**src/rtl/alu_issue_ctrl.sv**
```systemverilog
// Issue/capture sequencer for the 32-bit ALU: decodes one instruction per
// input handshake, drives A/B/OP from registers and returns RES on an output handshake.
module alu_issue_ctrl (
  input  logic        CLK,
  input  logic        RST_N,
  input  logic        IN_VALID,
  output logic        IN_READY,
  input  logic [1:0]  ALU_OP_SEL,
  input  logic [5:0]  FUNCT,
  input  logic [31:0] RS_DATA,
  input  logic [31:0] RT_DATA,
  output logic [31:0] A,
  output logic [31:0] B,
  output logic [3:0]  OP,
  input  logic [31:0] RES,
  output logic        OUT_VALID,
  input  logic        OUT_READY,
  output logic [31:0] OUT_RES,
  output logic        ZERO,
  output logic        ILLEGAL,
  output logic [15:0] DONE_CNT
);

  typedef enum logic [1:0] {
    IDLE = 2'd0,
    EXEC = 2'd1,
    DONE = 2'd2
  } state_t;

  localparam logic [3:0] OP_AND = 4'b0000;
  localparam logic [3:0] OP_OR  = 4'b0001;
  localparam logic [3:0] OP_ADD = 4'b0010;
  localparam logic [3:0] OP_SUB = 4'b0110;
  localparam logic [3:0] OP_SLT = 4'b0111;
  localparam logic [3:0] OP_NOR = 4'b1100;
  localparam logic [3:0] OP_BAD = 4'b1111;

  state_t      state;
  state_t      state_nxt;

  // Issue stage (drives the ALU)
  logic [31:0] a_p0;
  logic [31:0] b_p0;
  logic [3:0]  op_p0;
  logic        ill_p0;

  // Result stage (presented to writeback)
  logic [31:0] res_p1;
  logic        zero_p1;
  logic        ill_p1;
  logic        vld_p1;

  logic [15:0] done_cnt;

  logic        ready_c;
  logic        accept;
  logic        take;
  logic [3:0]  dec_op;
  logic        dec_ill;

  // Returns {illegal, opcode}; unknown encodings map to the ALU's null op.
  function automatic logic [4:0] decode(input logic [1:0] sel, input logic [5:0] funct);
    logic [4:0] r;
    r = {1'b1, OP_BAD};
    unique case (sel)
      2'b00: r = {1'b0, OP_ADD};
      2'b01: r = {1'b0, OP_SUB};
      2'b10: begin
        unique case (funct)
          6'b100000: r = {1'b0, OP_ADD};
          6'b100010: r = {1'b0, OP_SUB};
          6'b100100: r = {1'b0, OP_AND};
          6'b100101: r = {1'b0, OP_OR};
          6'b101010: r = {1'b0, OP_SLT};
          6'b100111: r = {1'b0, OP_NOR};
          default:   r = {1'b1, OP_BAD};
        endcase
      end
      default: r = {1'b1, OP_BAD};
    endcase
    return r;
  endfunction

  assign {dec_ill, dec_op} = decode(ALU_OP_SEL, FUNCT);

  // A consumer taking the result in DONE frees the slot in the same cycle.
  assign ready_c  = (state == IDLE) || ((state == DONE) && OUT_READY);
  assign IN_READY = RST_N && ready_c;
  assign accept   = IN_VALID && IN_READY;
  assign take     = (state == DONE) && OUT_READY;

  always_comb begin
    state_nxt = state;
    unique case (state)
      IDLE: if (accept) state_nxt = EXEC;
      EXEC: state_nxt = DONE;
      DONE: begin
        if (OUT_READY) state_nxt = accept ? EXEC : IDLE;
      end
      default: state_nxt = IDLE;
    endcase
  end

  always_ff @(posedge CLK or negedge RST_N) begin
    if (!RST_N) begin
      state <= IDLE;
    end else begin
      state <= state_nxt;
    end
  end

  // p0: operands held between accepts so the ALU inputs stay quiet
  always_ff @(posedge CLK or negedge RST_N) begin
    if (!RST_N) begin
      a_p0   <= '0;
      b_p0   <= '0;
      op_p0  <= OP_AND;
      ill_p0 <= 1'b0;
    end else if (accept) begin
      a_p0   <= RS_DATA;
      b_p0   <= RT_DATA;
      op_p0  <= dec_op;
      ill_p0 <= dec_ill;
    end
  end

  // p1: ALU result captured one cycle after issue
  always_ff @(posedge CLK or negedge RST_N) begin
    if (!RST_N) begin
      res_p1  <= '0;
      zero_p1 <= 1'b0;
      ill_p1  <= 1'b0;
      vld_p1  <= 1'b0;
    end else if (state == EXEC) begin
      res_p1  <= RES;
      zero_p1 <= (RES == 32'd0);
      ill_p1  <= ill_p0;
      vld_p1  <= 1'b1;
    end else if (take) begin
      vld_p1  <= 1'b0;
    end
  end

  always_ff @(posedge CLK or negedge RST_N) begin
    if (!RST_N) begin
      done_cnt <= '0;
    end else if (take) begin
      done_cnt <= done_cnt + 16'd1;
    end
  end

  assign A         = a_p0;
  assign B         = b_p0;
  assign OP        = op_p0;
  assign OUT_RES   = res_p1;
  assign ZERO      = zero_p1;
  assign ILLEGAL   = ill_p1;
  assign OUT_VALID = vld_p1;
  assign DONE_CNT  = done_cnt;

endmodule

```
**config.mk**
```make
export PLATFORM = asap7
export DESIGN_NAME = alu_issue_ctrl
export DESIGN_NICKNAME = d
export VERILOG_FILES = /design/src/rtl/alu_issue_ctrl.sv
export SDC_FILE = /design/constraint.sdc
export NUM_CORES = 1
export LEC_CHECK = 0
export ABC_AREA = 1
export BUFFER_PORTS_ARGS = -buffer_cell BUFx2_ASAP7_75t_R
export CAP_MARGIN = 20
export CORE_MARGIN = 1
export CORE_UTILIZATION = 45
export CORNER = BC
export DETAILED_ROUTE_END_ITERATION = 10
export PLACE_DENSITY = 0.72
export SLEW_MARGIN = 20
export SYNTH_ARGS = -nofsm -noshare
export SYNTH_HDL_FRONTEND = slang
export SYNTH_SLANG_ARGS = --single-unit
```
**constraint.sdc**
```tcl
# times in ps, capacitances in fF
create_clock -name CLK -period 225 [get_ports CLK]
set_input_delay 33.75 -clock CLK [delete_from_list [all_inputs] [get_ports CLK]]
set_output_delay 33.75 -clock CLK [all_outputs]
set_load 1 [all_outputs]
```
* Word-level counts from Yosys, hierarchy flattened
Cells that the tools add are included.
** Storage, ports and cells
- Output and inout bits :: 120
- Register bits after elaboration :: 122
- Word-level logic and storage cells :: 40
- Input port bits :: 108
** Cells by class
- Reduce and logical (&&, ||, !) cells :: 9
- Add/subtract/negate cells :: 1
- Equal/unequal tests :: 12
- Muxes and demuxes :: 8
** Operators by type and width (count)
- $eq 6x6->1 const B :: 6
- $logic_not 32->1 :: 1
- $pmux 5 s6 :: 1
- $add 16x1->16 const B :: 1
- $pmux 5 s3 :: 1
- $pmux 2 s3 :: 1
- $eq 2x1->1 const B :: 2
- $eq 2x2->1 const B :: 2
- $logic_not 2->1 :: 2
- $mux 2 :: 2
- $ne 2x2->1 const B :: 2
- $logic_and 1x1->1 :: 3
- $mux 1 :: 3
- $reduce_and 2->1 :: 1
- $reduce_bool 2->1 :: 1
- $logic_or 1x1->1 :: 1

* Longest topological paths before layout
Gate-level depths: netlist of run 1.
- Word-level depth :: 8
- Depth in mapped cells :: 8
- Gate-level depth less buffers :: 8

* Worst setup path before layout of run 1
Ideal clock, no wire load.
- Path kind :: register to register
- Start point :: register state[0]
- End point :: register done_cnt[14] (netlist: DONE_CNT[14])
- Data arrival time :: 166.0 ps
- Path slack :: 44.3 ps
- Setup time :: 14.7 ps
- Path buffers :: 0
- Required time :: 210.3 ps
- Clock period less this slack :: 180.7 ps
- Stages on the path, launching flop included :: 6
- Cells stage by stage :: DFFASRHQNx1 NAND3x2 NOR3x2 NAND3x2 NOR3x1 XOR2x2
** Between the ends
- Longest elaborated chain between the ends :: 2
** Ends and longest elaborated chain
- start: declaration :: line 38 : state_t state;
- start signal: assignment :: line 108 : state <= state_nxt;
- $eq 2x2->1 :: line 90 : assign take = (state == DONE) && OUT_READY;
- $logic_and 1x1->1 :: line 90
- end signal: assignment :: line 148 : done_cnt <= done_cnt + 16'd1;
- end: declaration :: line 53 : logic [15:0] done_cnt;
No other way between the ends.
A chain may end at the register's enable or synchronous reset.

* Final worst setup path of run 1
- Start point :: register state[0]
- End point :: register b_p0[10] (netlist: B[10])
** Between the ends
- Longest elaborated chain between the ends :: 5
- Elaborated cells between the ends (all ways) :: 6
- Classes of those cells :: 1 x eq/ne; 5 x reduce/logical
** Ends and longest elaborated chain
- $eq 2x2->1 :: line 87 : assign ready_c = (state == IDLE) || ((state == DONE) && OUT_READY);
- $logic_and 1x1->1 :: line 87
- $logic_or 1x1->1 * :: line 87
- $logic_and 1x1->1 * :: line 88 : assign IN_READY = RST_N && ready_c;
- $logic_and 1x1->1 * :: line 89 : assign accept = IN_VALID && IN_READY;
- end signal: assignment :: line 116 : b_p0 <= '0;
- end signal: assignment :: line 121 : b_p0 <= RT_DATA;
- end: declaration :: line 43 : logic [31:0] b_p0;
Every way passes the cells marked *; elsewhere a longest branch is shown, timed or not.

==> results of run 1 <==
-- flip-flops by register name (all words and copies together), names as in the netlist --
name / count
DONE_CNT: 16
ill_p0: 1
OUT_RES: 32
ZERO: 1
ILLEGAL: 1
OUT_VALID: 1
state: 2
OP: 4
A: 32
B: 32
-- area by class of cell --
type | instances | share of cell area, %
clock inverter | 8 | 0.5379
multi-input combinational | 288 | 23.02
tie | 122 | 4.375
timing repair buffer | 372 | 22.84
inverter | 139 | 5.056
tap | 98 | 2.343
clock buffer | 24 | 3.909
sequential | 122 | 37.92
-- cell usage in the layout (no fill, tap or decap), drive strengths merged --
master and instances:
BUF 396, AND5 3, AND3 69, AO21 100, OA21 4, OR4 2
AND2 3, TIEHI 122, NAND3 5, NAND2 12, NOR3 2, AOI21 4
OR2 2, NOR2 59, OA211 3, XOR2 9, INV 147, AO22 1
OAI21 10, DFFASRHQN 122
-- worst max-delay path, cell delays in order (launching register included) --
cell and delay, ps:
DFFASRHQNx1_ASAP7_75t_R 53, OA211x2_ASAP7_75t_R 42, BUFx6f_ASAP7_75t_R 17, NAND2x2_ASAP7_75t_R 11, BUFx3_ASAP7_75t_R 34, AO21x1_ASAP7_75t_R 22
-- kinds of logic (layout without fill, tap and decap cells) --
kind of cell / Yosys count / in the layout / share of synthesized area [%]
flops: 122 / 122 / 55.77
xor+xnor: 9 / 9 / 1.741
simple gates: 157 / 157 / 18.28
compound gates: 122 / 122 / 13.77
buf+inv: 168 / 543 / 10.39
other cells: 1 / 122 / 0.05274
-- synthesized netlist by cell type, drive strengths merged --
| cell | count | area [um2] |
|---|---|---|
| AO22 | 1 | 0.1312 |
| NOR2 | 59 | 5.453 |
| OR2 | 2 | 0.1750 |
| DFFASRHQN | 122 | 46.25 |
| XOR2 | 9 | 1.443 |
| BUF | 29 | 2.449 |
| NOR3 | 2 | 0.4520 |
| INV | 139 | 6.167 |
| OA21 | 4 | 0.4082 |
| AOI21 | 4 | 0.4666 |
| AND5 | 3 | 0.3499 |
| AND3 | 69 | 6.036 |
| OR4 | 2 | 0.2041 |
| OAI21 | 10 | 1.166 |
| AND2 | 3 | 0.2624 |
| NAND3 | 5 | 1.064 |
| TIEHI | 1 | 0.04374 |
| AO21 | 100 | 8.894 |
| OA211 | 3 | 0.3499 |
| NAND2 | 12 | 1.166 |
-- worst min path at each step --
stage	startpoint	end	slack, ps	depth (start not counted)
final	RST_N	OUT_RES[12]$_DFFE_PN0P_	4	4
after global routing	RST_N	OUT_RES[12]$_DFFE_PN0P_	1	4
after CTS	RES[7]	OUT_RES[7]$_DFFE_PN0P_	0.5	3
after detailed placement	RST_N	OUT_RES[12]$_DFFE_PN0P_	32	1
after global placement	RST_N	OUT_RES[12]$_DFFE_PN0P_	32	1
after floorplan	RST_N	A[0]$_DFFE_PN0P_	17	0
-- metal layers --
layer	global-route usage, %	wire length (um)	share of wire, %	vias up
M1	-	-	-	2635
M2	22.94	706	35	3596
M3	19.46	942	47	546
M4	5.529	279	14	110
M5	3.594	91	4.5	0
M6	0	0	0	0
M7	0	0	0	-
-- timing repair --
action                                  in CTS  in global routing
resized for setup                            0                  0
endpoints found under the setup margin       1                  0
setup buffers                                2                  0
hold endpoints to repair                   102                  2
hold buffers                               133                  2
-- metrics by stage --
step	cells	instance area, um2	util [%]
6_report	1173	122.0	68.29
4_1_cts	1171	121.8	68.21
5_1_grt	1173	122.0	68.29
2_1_floorplan	700	88.22	-
3_3_place_gp	1004	106.5	59.62
3_5_place_dp	1004	106.5	59.62
-- power breakdown --
| group | internal (mW) | switching (mW) | leakage, nW |
|---|---|---|---|
| Clock | 0.606 | 0.347 | 4.97 |
| Combinational | 0.423 | 0.383 | 38.8 |
| Sequential | 0.905 | 0.0930 | 13.9 |
==> impl_metrics.ini, run 1 <==
[status]
outcome = completed

[timing]
maxSlewHeadroom_pct = 41.12
max_clock_skew_ps = 3.831
clock.fmax_mhz = 4820
final_critical_path_setup_slack_ps = 17.53
final_max_slew_viol_count = 0
final.min_clock_period_ps = 207.5
post_route_fraction_of_the_period_consumed_by_the_critical_path_pct = 92.21
worst-slew-pin-transition_ps = 188.4
final_setup_violation_count = 0
worst_hold_slack_ps = 3.600
setup_repair_after_global_routing_missed_its_margin = false
number_of_hold_violations_in_the_final_report = 0
fin_setup_tns_ps = 0

[global_route]
grt_pass1_wl_um = 3266
grt_start_max_net_pins = 121
grt_pass1_vias = 6599
gr_overflow_total = 0
grtUsageTotal_pct = 10.40

[route]
detailroute.via_count = 6887
routed_wirelength_um = 2020
via_per_inst = 5.871
number_of_drc_markers_after_the_initial_detailed_route_iteration = 187
route.antenna.remaining_nets = 0
drt_drc_violations_left = 0
route.detailed.wl_per_inst_um = 1.722
detailedRoute.firstPassIterationCount = 4

[critical_path]
worstPathMaxFanout = 32
worst_setup_endpoint = B[10]$_DFFE_PN0P_
cp_data_required_time_ps = 269
criticalPathCategory = reg2reg
critical_path.endpoint_type = register
worstSetupStartpointType = register
crit-reg2reg-launch = state[0]$_DFFE_PN0P_
r2r_slack_ps = 18
reg2regPathDepth = 5
worst_ep_arrival_time_ps = 252
worst_setup_path_startpoint = state[0]$_DFFE_PN0P_
r2r_end = B[10]$_DFFE_PN0P_

[floorplan]
floorplan.rows = 49
design.core.area_um2 = 178.6
design.portCount = 228
fp.dieH_um = 15.58
floorplan.initialDensity_pct = 46.43
floorplan.die.width_um = 15.58
dieArea_um2 = 242.6

[placement]
pre_cts_ws_ps = 20.11
detailed_placement_wirelength_estimate_um = 1407
placement.io_buffers = 227
finalWeightedCongestion = 0.5490

[logic_synthesis]
synth.yosys.warnings = 1
synthCells = 579
synth_cell_types = 29
synth-seq-area-share_pct = 55.77
synth.ff_latch_count = 122
synth_area_per_cell_um2 = 0.1432
synthesis.area_um2 = 82.93

[pwr]
power.ir.vdd_worst_mv = 8.395
power_mw = 2.758
power.leakage_nw = 57.64
power_per_cell_area_nw_per_um2 = 22610

[cts]
tritoncts = built
ctsHtreeMaxLevel = 4
clockRootBuffer = BUFx4_ASAP7_75t_R
tritoncts.num_buffers = 17
cts_buffer_depth = 2
clkSinkCount = 122
post_cts_clock_slew_at_the_launch_and_capture_registers_of_the_worst_setup_and_hold_paths_ps = 11
clock_latency_ps = 62

[cells_and_area]
multiInputGateArea_um2 = 28.08
final_nets = 1170
antenna_cells = 0
share_of_cells_above_drive_strength_1_pct = 42.05
filler_cell_count = 945
sequential_cell_area_um2 = 46.25
area_growth_pct = 47.08

[min_path]
min-delay-path-class = in2async

[run]
cap_violations = 0
(Power assumes the default switching activity.)
==> inputs of run 2 (changes only) <==
- CORE_UTILIZATION: 45 -> 33
- PLACE_DENSITY: 0.72 -> 0.57
==> run 2 against run 1 <==
Sequential cell count is the same. Hold slack gained 1.1 ps. Combinational power is essentially flat. First-iteration DRC count shrank 13%. Die area grew 31%.
==> impl_metrics.ini, run 2 (synthesis results as in run 1) <==
[timing]
final.min_clock_period_ps = 214.9
post_route_fraction_of_the_period_consumed_by_the_critical_path_pct = 95.50
final_critical_path_setup_slack_ps = 10.13
max_clock_skew_ps = 3.890
number_of_hold_violations_in_the_final_report = 0
final_setup_violation_count = 0
worst-slew-pin-transition_ps = 130.5
clock.fmax_mhz = 4654
fin_setup_tns_ps = 0
maxSlewHeadroom_pct = 59.22
final_max_slew_viol_count = 0
setup_repair_after_global_routing_missed_its_margin = false

[cts]
ctsHtreeMaxLevel = 4
clkSinkCount = 122
tritoncts.num_buffers = 17
tritoncts = built
post_cts_clock_slew_at_the_launch_and_capture_registers_of_the_worst_setup_and_hold_paths_ps = 13
clock_latency_ps = 62
cts_buffer_depth = 2
clockRootBuffer = BUFx4_ASAP7_75t_R

[route]
detailroute.via_count = 6675
detailedRoute.firstPassIterationCount = 4
route.antenna.remaining_nets = 0
drt_drc_violations_left = 0
number_of_drc_markers_after_the_initial_detailed_route_iteration = 163
route.detailed.wl_per_inst_um = 1.737
via_per_inst = 5.600
routed_wirelength_um = 2071

[critical_path]
worst_ep_arrival_time_ps = 181
worstPathMaxFanout = 33
crit_chain = OA211x2, BUFx16f, BUFx6f
cp_data_required_time_ps = 191
slowest_stage = DFFASRHQNx1_ASAP7_75t_R
worstSetupStartpointType = register
cpPeakStageDelay_ps = 41
critical_path.endpoint_type = primary output
criticalPathCategory = reg2out

[floorplan]
floorplan.die.width_um = 17.85
floorplan.initialDensity_pct = 33.47
design.core.area_um2 = 247.8
dieArea_um2 = 318.7
fp.dieH_um = 17.85
design.portCount = 228
floorplan.rows = 58

[global_route]
grt_pass1_wl_um = 3243
grtUsageTotal_pct = 7.861
gr_overflow_total = 0
grt_start_max_net_pins = 70
grt_pass1_vias = 6559

[min_path]
min-delay-path-class = in2async

[cells_and_area]
antenna_cells = 0
mostFrequentLayoutCells = BUFx2_ASAP7_75t_R, INVx1_ASAP7_75t_R, DFFASRHQNx1_ASAP7_75t_R, TIEHIx1_ASAP7_75t_R, AO21x1_ASAP7_75t_R
mostFrequentLayoutCell = BUFx2_ASAP7_75t_R
share_of_cells_above_drive_strength_1_pct = 42.10
area_growth_pct = 47.42
final_nets = 1171

[placement]
placement.io_buffers = 227
finalWeightedCongestion = 0.5399
detailed_placement_wirelength_estimate_um = 1442
pre_cts_ws_ps = 25.44

[pwr]
power.leakage_nw = 57.44
power.ir.vdd_worst_mv = 6.074
power_per_cell_area_nw_per_um2 = 22120

[run]
cap_violations = 0

[status]
outcome = completed
[run 2: layout make-up]
cell class / count / area, um2
multi-input cells: 288 / 28.08
fillers: 1410 / 125.5
inverters: 139 / 6.167
clock buffers: 20 / 3.951
tie cells: 122 / 5.336
repair buffers: 373 / 28.02
clock inverters: 12 / 1.064
well taps: 116 / 3.383
flip-flops and latches: 122 / 46.25
[run 2: worst max-delay path: cells and delay by family, from the launching register on]
family	cells	cell delay, ps
AO/OA/AOI/OAI	1	34
buffers and inverters	2	38
flip-flops	1	41
[run 2: path summary, 6_finish.rpt]
| path | to | cells after the start | slack (ps) | startpoint |
|---|---|---|---|---|
| worst min-delay path | B[30]$_DFFE_PN0P_ | 2 | 5 | RST_N |
| worst max register to register | DONE_CNT[14]$_DFFE_PN0P_ | 7 | 30 | state[1]$_DFFE_PN0P_ |
| worst max-delay path | IN_READY | 3 | 10 | state[0]$_DFFE_PN0P_ |
| worst min register to register | OP[0]$_DFFE_PN0P_ | 1 | 40 | OP[0]$_DFFE_PN0P_ |
| max in group asynchronous | B[14]$_DFFE_PN0P_ | 3 | 133 | RST_N |
| min in group CLK | B[27]$_DFFE_PN0P_ | 4 | 6 | RT_DATA[27] |
[run 2: metrics by stage]
step                std cells  utilization [%]  total power, mW  hold slack [ps]  instance area, um2
finish                   1192            49.34            2.704            4.680               122.3
global route             1192            49.34            2.801            1.892               122.3
CTS                      1188            49.15            2.721           0.6023               121.8
detailed placement       1022            43.09            1.756            39.37               106.8
global placement         1022            43.09            1.754            39.79               106.8
floorplan                 700                -            1.455            16.85               88.22
[run 2: power by group]
group	internal [mW]	switching [mW]	leakage, nW
Sequential	0.904	0.0904	13.9
Combinational	0.425	0.379	39.0
Clock	0.521	0.385	4.54
[run 2: routing by layer]
layer	global-route usage [%]	routed length, um
M7	0	0
M6	0	0
M5	3.222	116
M4	2.447	158
M3	15.78	999
M2	17.26	797
[run 2: what timing repair did]
item / CTS / global route
cloned: 0 / 1
pin swaps: 1 / 1
setup buffers: 2 / 2
endpoints found under the setup margin: 1 / 1
hold buffers: 132 / 1
gates resized for setup: 5 / 2
endpoints found under the hold margin: 100 / 1
==> inputs of run 3 (changes only) <==
- RECOVER_POWER: unset -> 50
==> run 3 against run 2 <==
First-iteration DRC count down 3.1%. Wire length hardly changed. Combinational power is essentially flat. Global-route usage did not move. Sequential cell count stayed put. Power fell by 0.10%. Non-clock buffer count unchanged. Clock power barely moved. Die area unchanged. Highest routed layer unchanged. Via count about the same. Setup slack worse by 0.092 ps.
==> impl_metrics.ini, run 3 (synthesis results as in run 1) <==
[critical_path]
worst_ep_arrival_time_ps = 181
critical_path.endpoint_type = primary output
slowest_stage = DFFASRHQNx1_ASAP7_75t_R
critical_path_cell_count = 3
worstPathMaxFanout = 33
criticalPathCategory = reg2out
crit_chain = OA211x2, BUFx16f, BUFx6f
cpPeakStageDelay_ps = 41
worstSetupStartpointType = register
path_delay_family = flip-flops
cp_data_required_time_ps = 191
critical_path.n_buffers_inverters = 2
reg2regPathDepth = 7

[run]
cap_violations = 0

[pwr]
power_per_cell_area_nw_per_um2 = 22150
power.leakage_nw = 57.10
power.ir.vdd_worst_mv = 6.075
power_mw = 2.701

[cts]
post_cts_clock_slew_at_the_launch_and_capture_registers_of_the_worst_setup_and_hold_paths_ps = 13
clockRootBuffer = BUFx4_ASAP7_75t_R
ctsHtreeMaxLevel = 4
tritoncts = built
clock_latency_ps = 62
clkSinkCount = 122
tritoncts.num_buffers = 17
cts_buffer_depth = 2

[timing]
setup_repair_after_global_routing_missed_its_margin = false
clock.fmax_mhz = 4652
final_critical_path_setup_slack_ps = 10.04
final.min_clock_period_ps = 215.0
post_route_fraction_of_the_period_consumed_by_the_critical_path_pct = 95.54
number_of_hold_violations_in_the_final_report = 0
maxSlewHeadroom_pct = 28.31
final_max_slew_viol_count = 0
fin_setup_tns_ps = 0
max_clock_skew_ps = 3.890
worst-slew-pin-transition_ps = 229.4
final_setup_violation_count = 0

[cells_and_area]
final_nets = 1171
area_growth_pct = 47.03
filler_cell_count = 1412
mostFrequentLayoutCell = BUFx2_ASAP7_75t_R
sequential_cell_area_um2 = 46.25
share_of_cells_above_drive_strength_1_pct = 41.82
multiInputGateArea_um2 = 27.89
mostFrequentLayoutCells = BUFx2_ASAP7_75t_R, INVx1_ASAP7_75t_R, DFFASRHQNx1_ASAP7_75t_R, TIEHIx1_ASAP7_75t_R, AO21x1_ASAP7_75t_R
antenna_cells = 0

[route]
route.detailed.wl_per_inst_um = 1.739
drt_drc_violations_left = 0
number_of_drc_markers_after_the_initial_detailed_route_iteration = 158
detailroute.via_count = 6679
via_per_inst = 5.603
route.antenna.remaining_nets = 0
detailedRoute.firstPassIterationCount = 4
routed_wirelength_um = 2073

[status]
outcome = completed

[placement]
pre_cts_ws_ps = 25.44
placement.io_buffers = 227
detailed_placement_wirelength_estimate_um = 1442
finalWeightedCongestion = 0.5399

[global_route]
gr_overflow_total = 0
grtUsageTotal_pct = 7.861
grt_pass1_wl_um = 3243
grt_pass1_vias = 6559
grt_start_max_net_pins = 70

[floorplan]
floorplan.rows = 58
design.core.area_um2 = 247.8
floorplan.die.width_um = 17.85
floorplan.initialDensity_pct = 33.47
design.portCount = 228
fp.dieH_um = 17.85
dieArea_um2 = 318.7

[min_path]
depth_of_the_worst_hold_timing_path = 4
min-delay-path-class = in2reg
## run 3: final timing paths
check | startpoint | to | slack, ps
setup / recovery | state[0]$_DFFE_PN0P_ | IN_READY | 10
hold / removal | RT_DATA[27] | B[27]$_DFFE_PN0P_ | 6
setup reg to reg | state[1]$_DFFE_PN0P_ | DONE_CNT[14]$_DFFE_PN0P_ | 11
hold reg to reg | OP[0]$_DFFE_PN0P_ | OP[0]$_DFFE_PN0P_ | 40
max in group asynchronous | RST_N | B[14]$_DFFE_PN0P_ | 48
min in group asynchronous | RST_N | B[30]$_DFFE_PN0P_ | 24
## run 3: per-layer routing
layer | routed length (um) | share of wire (%) | track usage (%)
M2 | 797 | 38 | 17.26
M3 | 1001 | 48 | 15.78
M4 | 158 | 7.6 | 2.447
M5 | 116 | 5.6 | 3.222
M6 | 0 | 0 | 0
M7 | 0 | 0 | 0
## run 3: worst register-to-register path, stage delays in order (launching register included)
cell and delay, ps:
DFFASRHQNx1_ASAP7_75t_R 42, BUFx2_ASAP7_75t_R 16, INVx1_ASAP7_75t_R 12, NAND3x1_ASAP7_75t_R 34, NOR3x2_ASAP7_75t_R 27, NAND3x2_ASAP7_75t_R 23, NOR3x1_ASAP7_75t_R 18, XOR2x2_ASAP7_75t_R 27
## run 3: power by group
| part | switching, mW | internal [mW] |
|---|---|---|
| clock network | 0.385 | 0.521 |
| registers | 0.0904 | 0.905 |
| logic | 0.377 | 0.423 |
| total | 0.852 | 1.85 |
## run 3: repair_timing
action                     CTS  global route
gates cloned                 0             1
setup buffers                2             2
pin swaps                    1             1
gates resized for setup      5             2
hold endpoints to repair   100             1
setup endpoints to repair    1             1
hold buffers               132             1
## run 3: layout make-up
| class | count | area share, % |
|---|---|---|
| Clock buffer | 20 | 3.240 |
| Clock inverter | 12 | 0.8729 |
| Inverter | 139 | 5.046 |
| Multi-Input combinational cell | 288 | 22.87 |
| Sequential cell | 122 | 37.93 |
| Tap cell | 116 | 2.774 |
| Tie cell | 122 | 4.376 |
| Timing Repair Buffer | 373 | 22.89 |
## run 3: through the flow
step           hold WS [ps]  instance area [um2]  util [%]  instances
2_1_floorplan         16.85                88.22         -        700
3_3_place_gp          39.79                106.8     43.09       1022
3_5_place_dp          39.37                106.8     43.09       1022
4_1_cts              0.6023                121.8     49.15       1188
5_1_grt               1.892                121.9     49.21       1192
6_report              5.756                121.9     49.21       1192
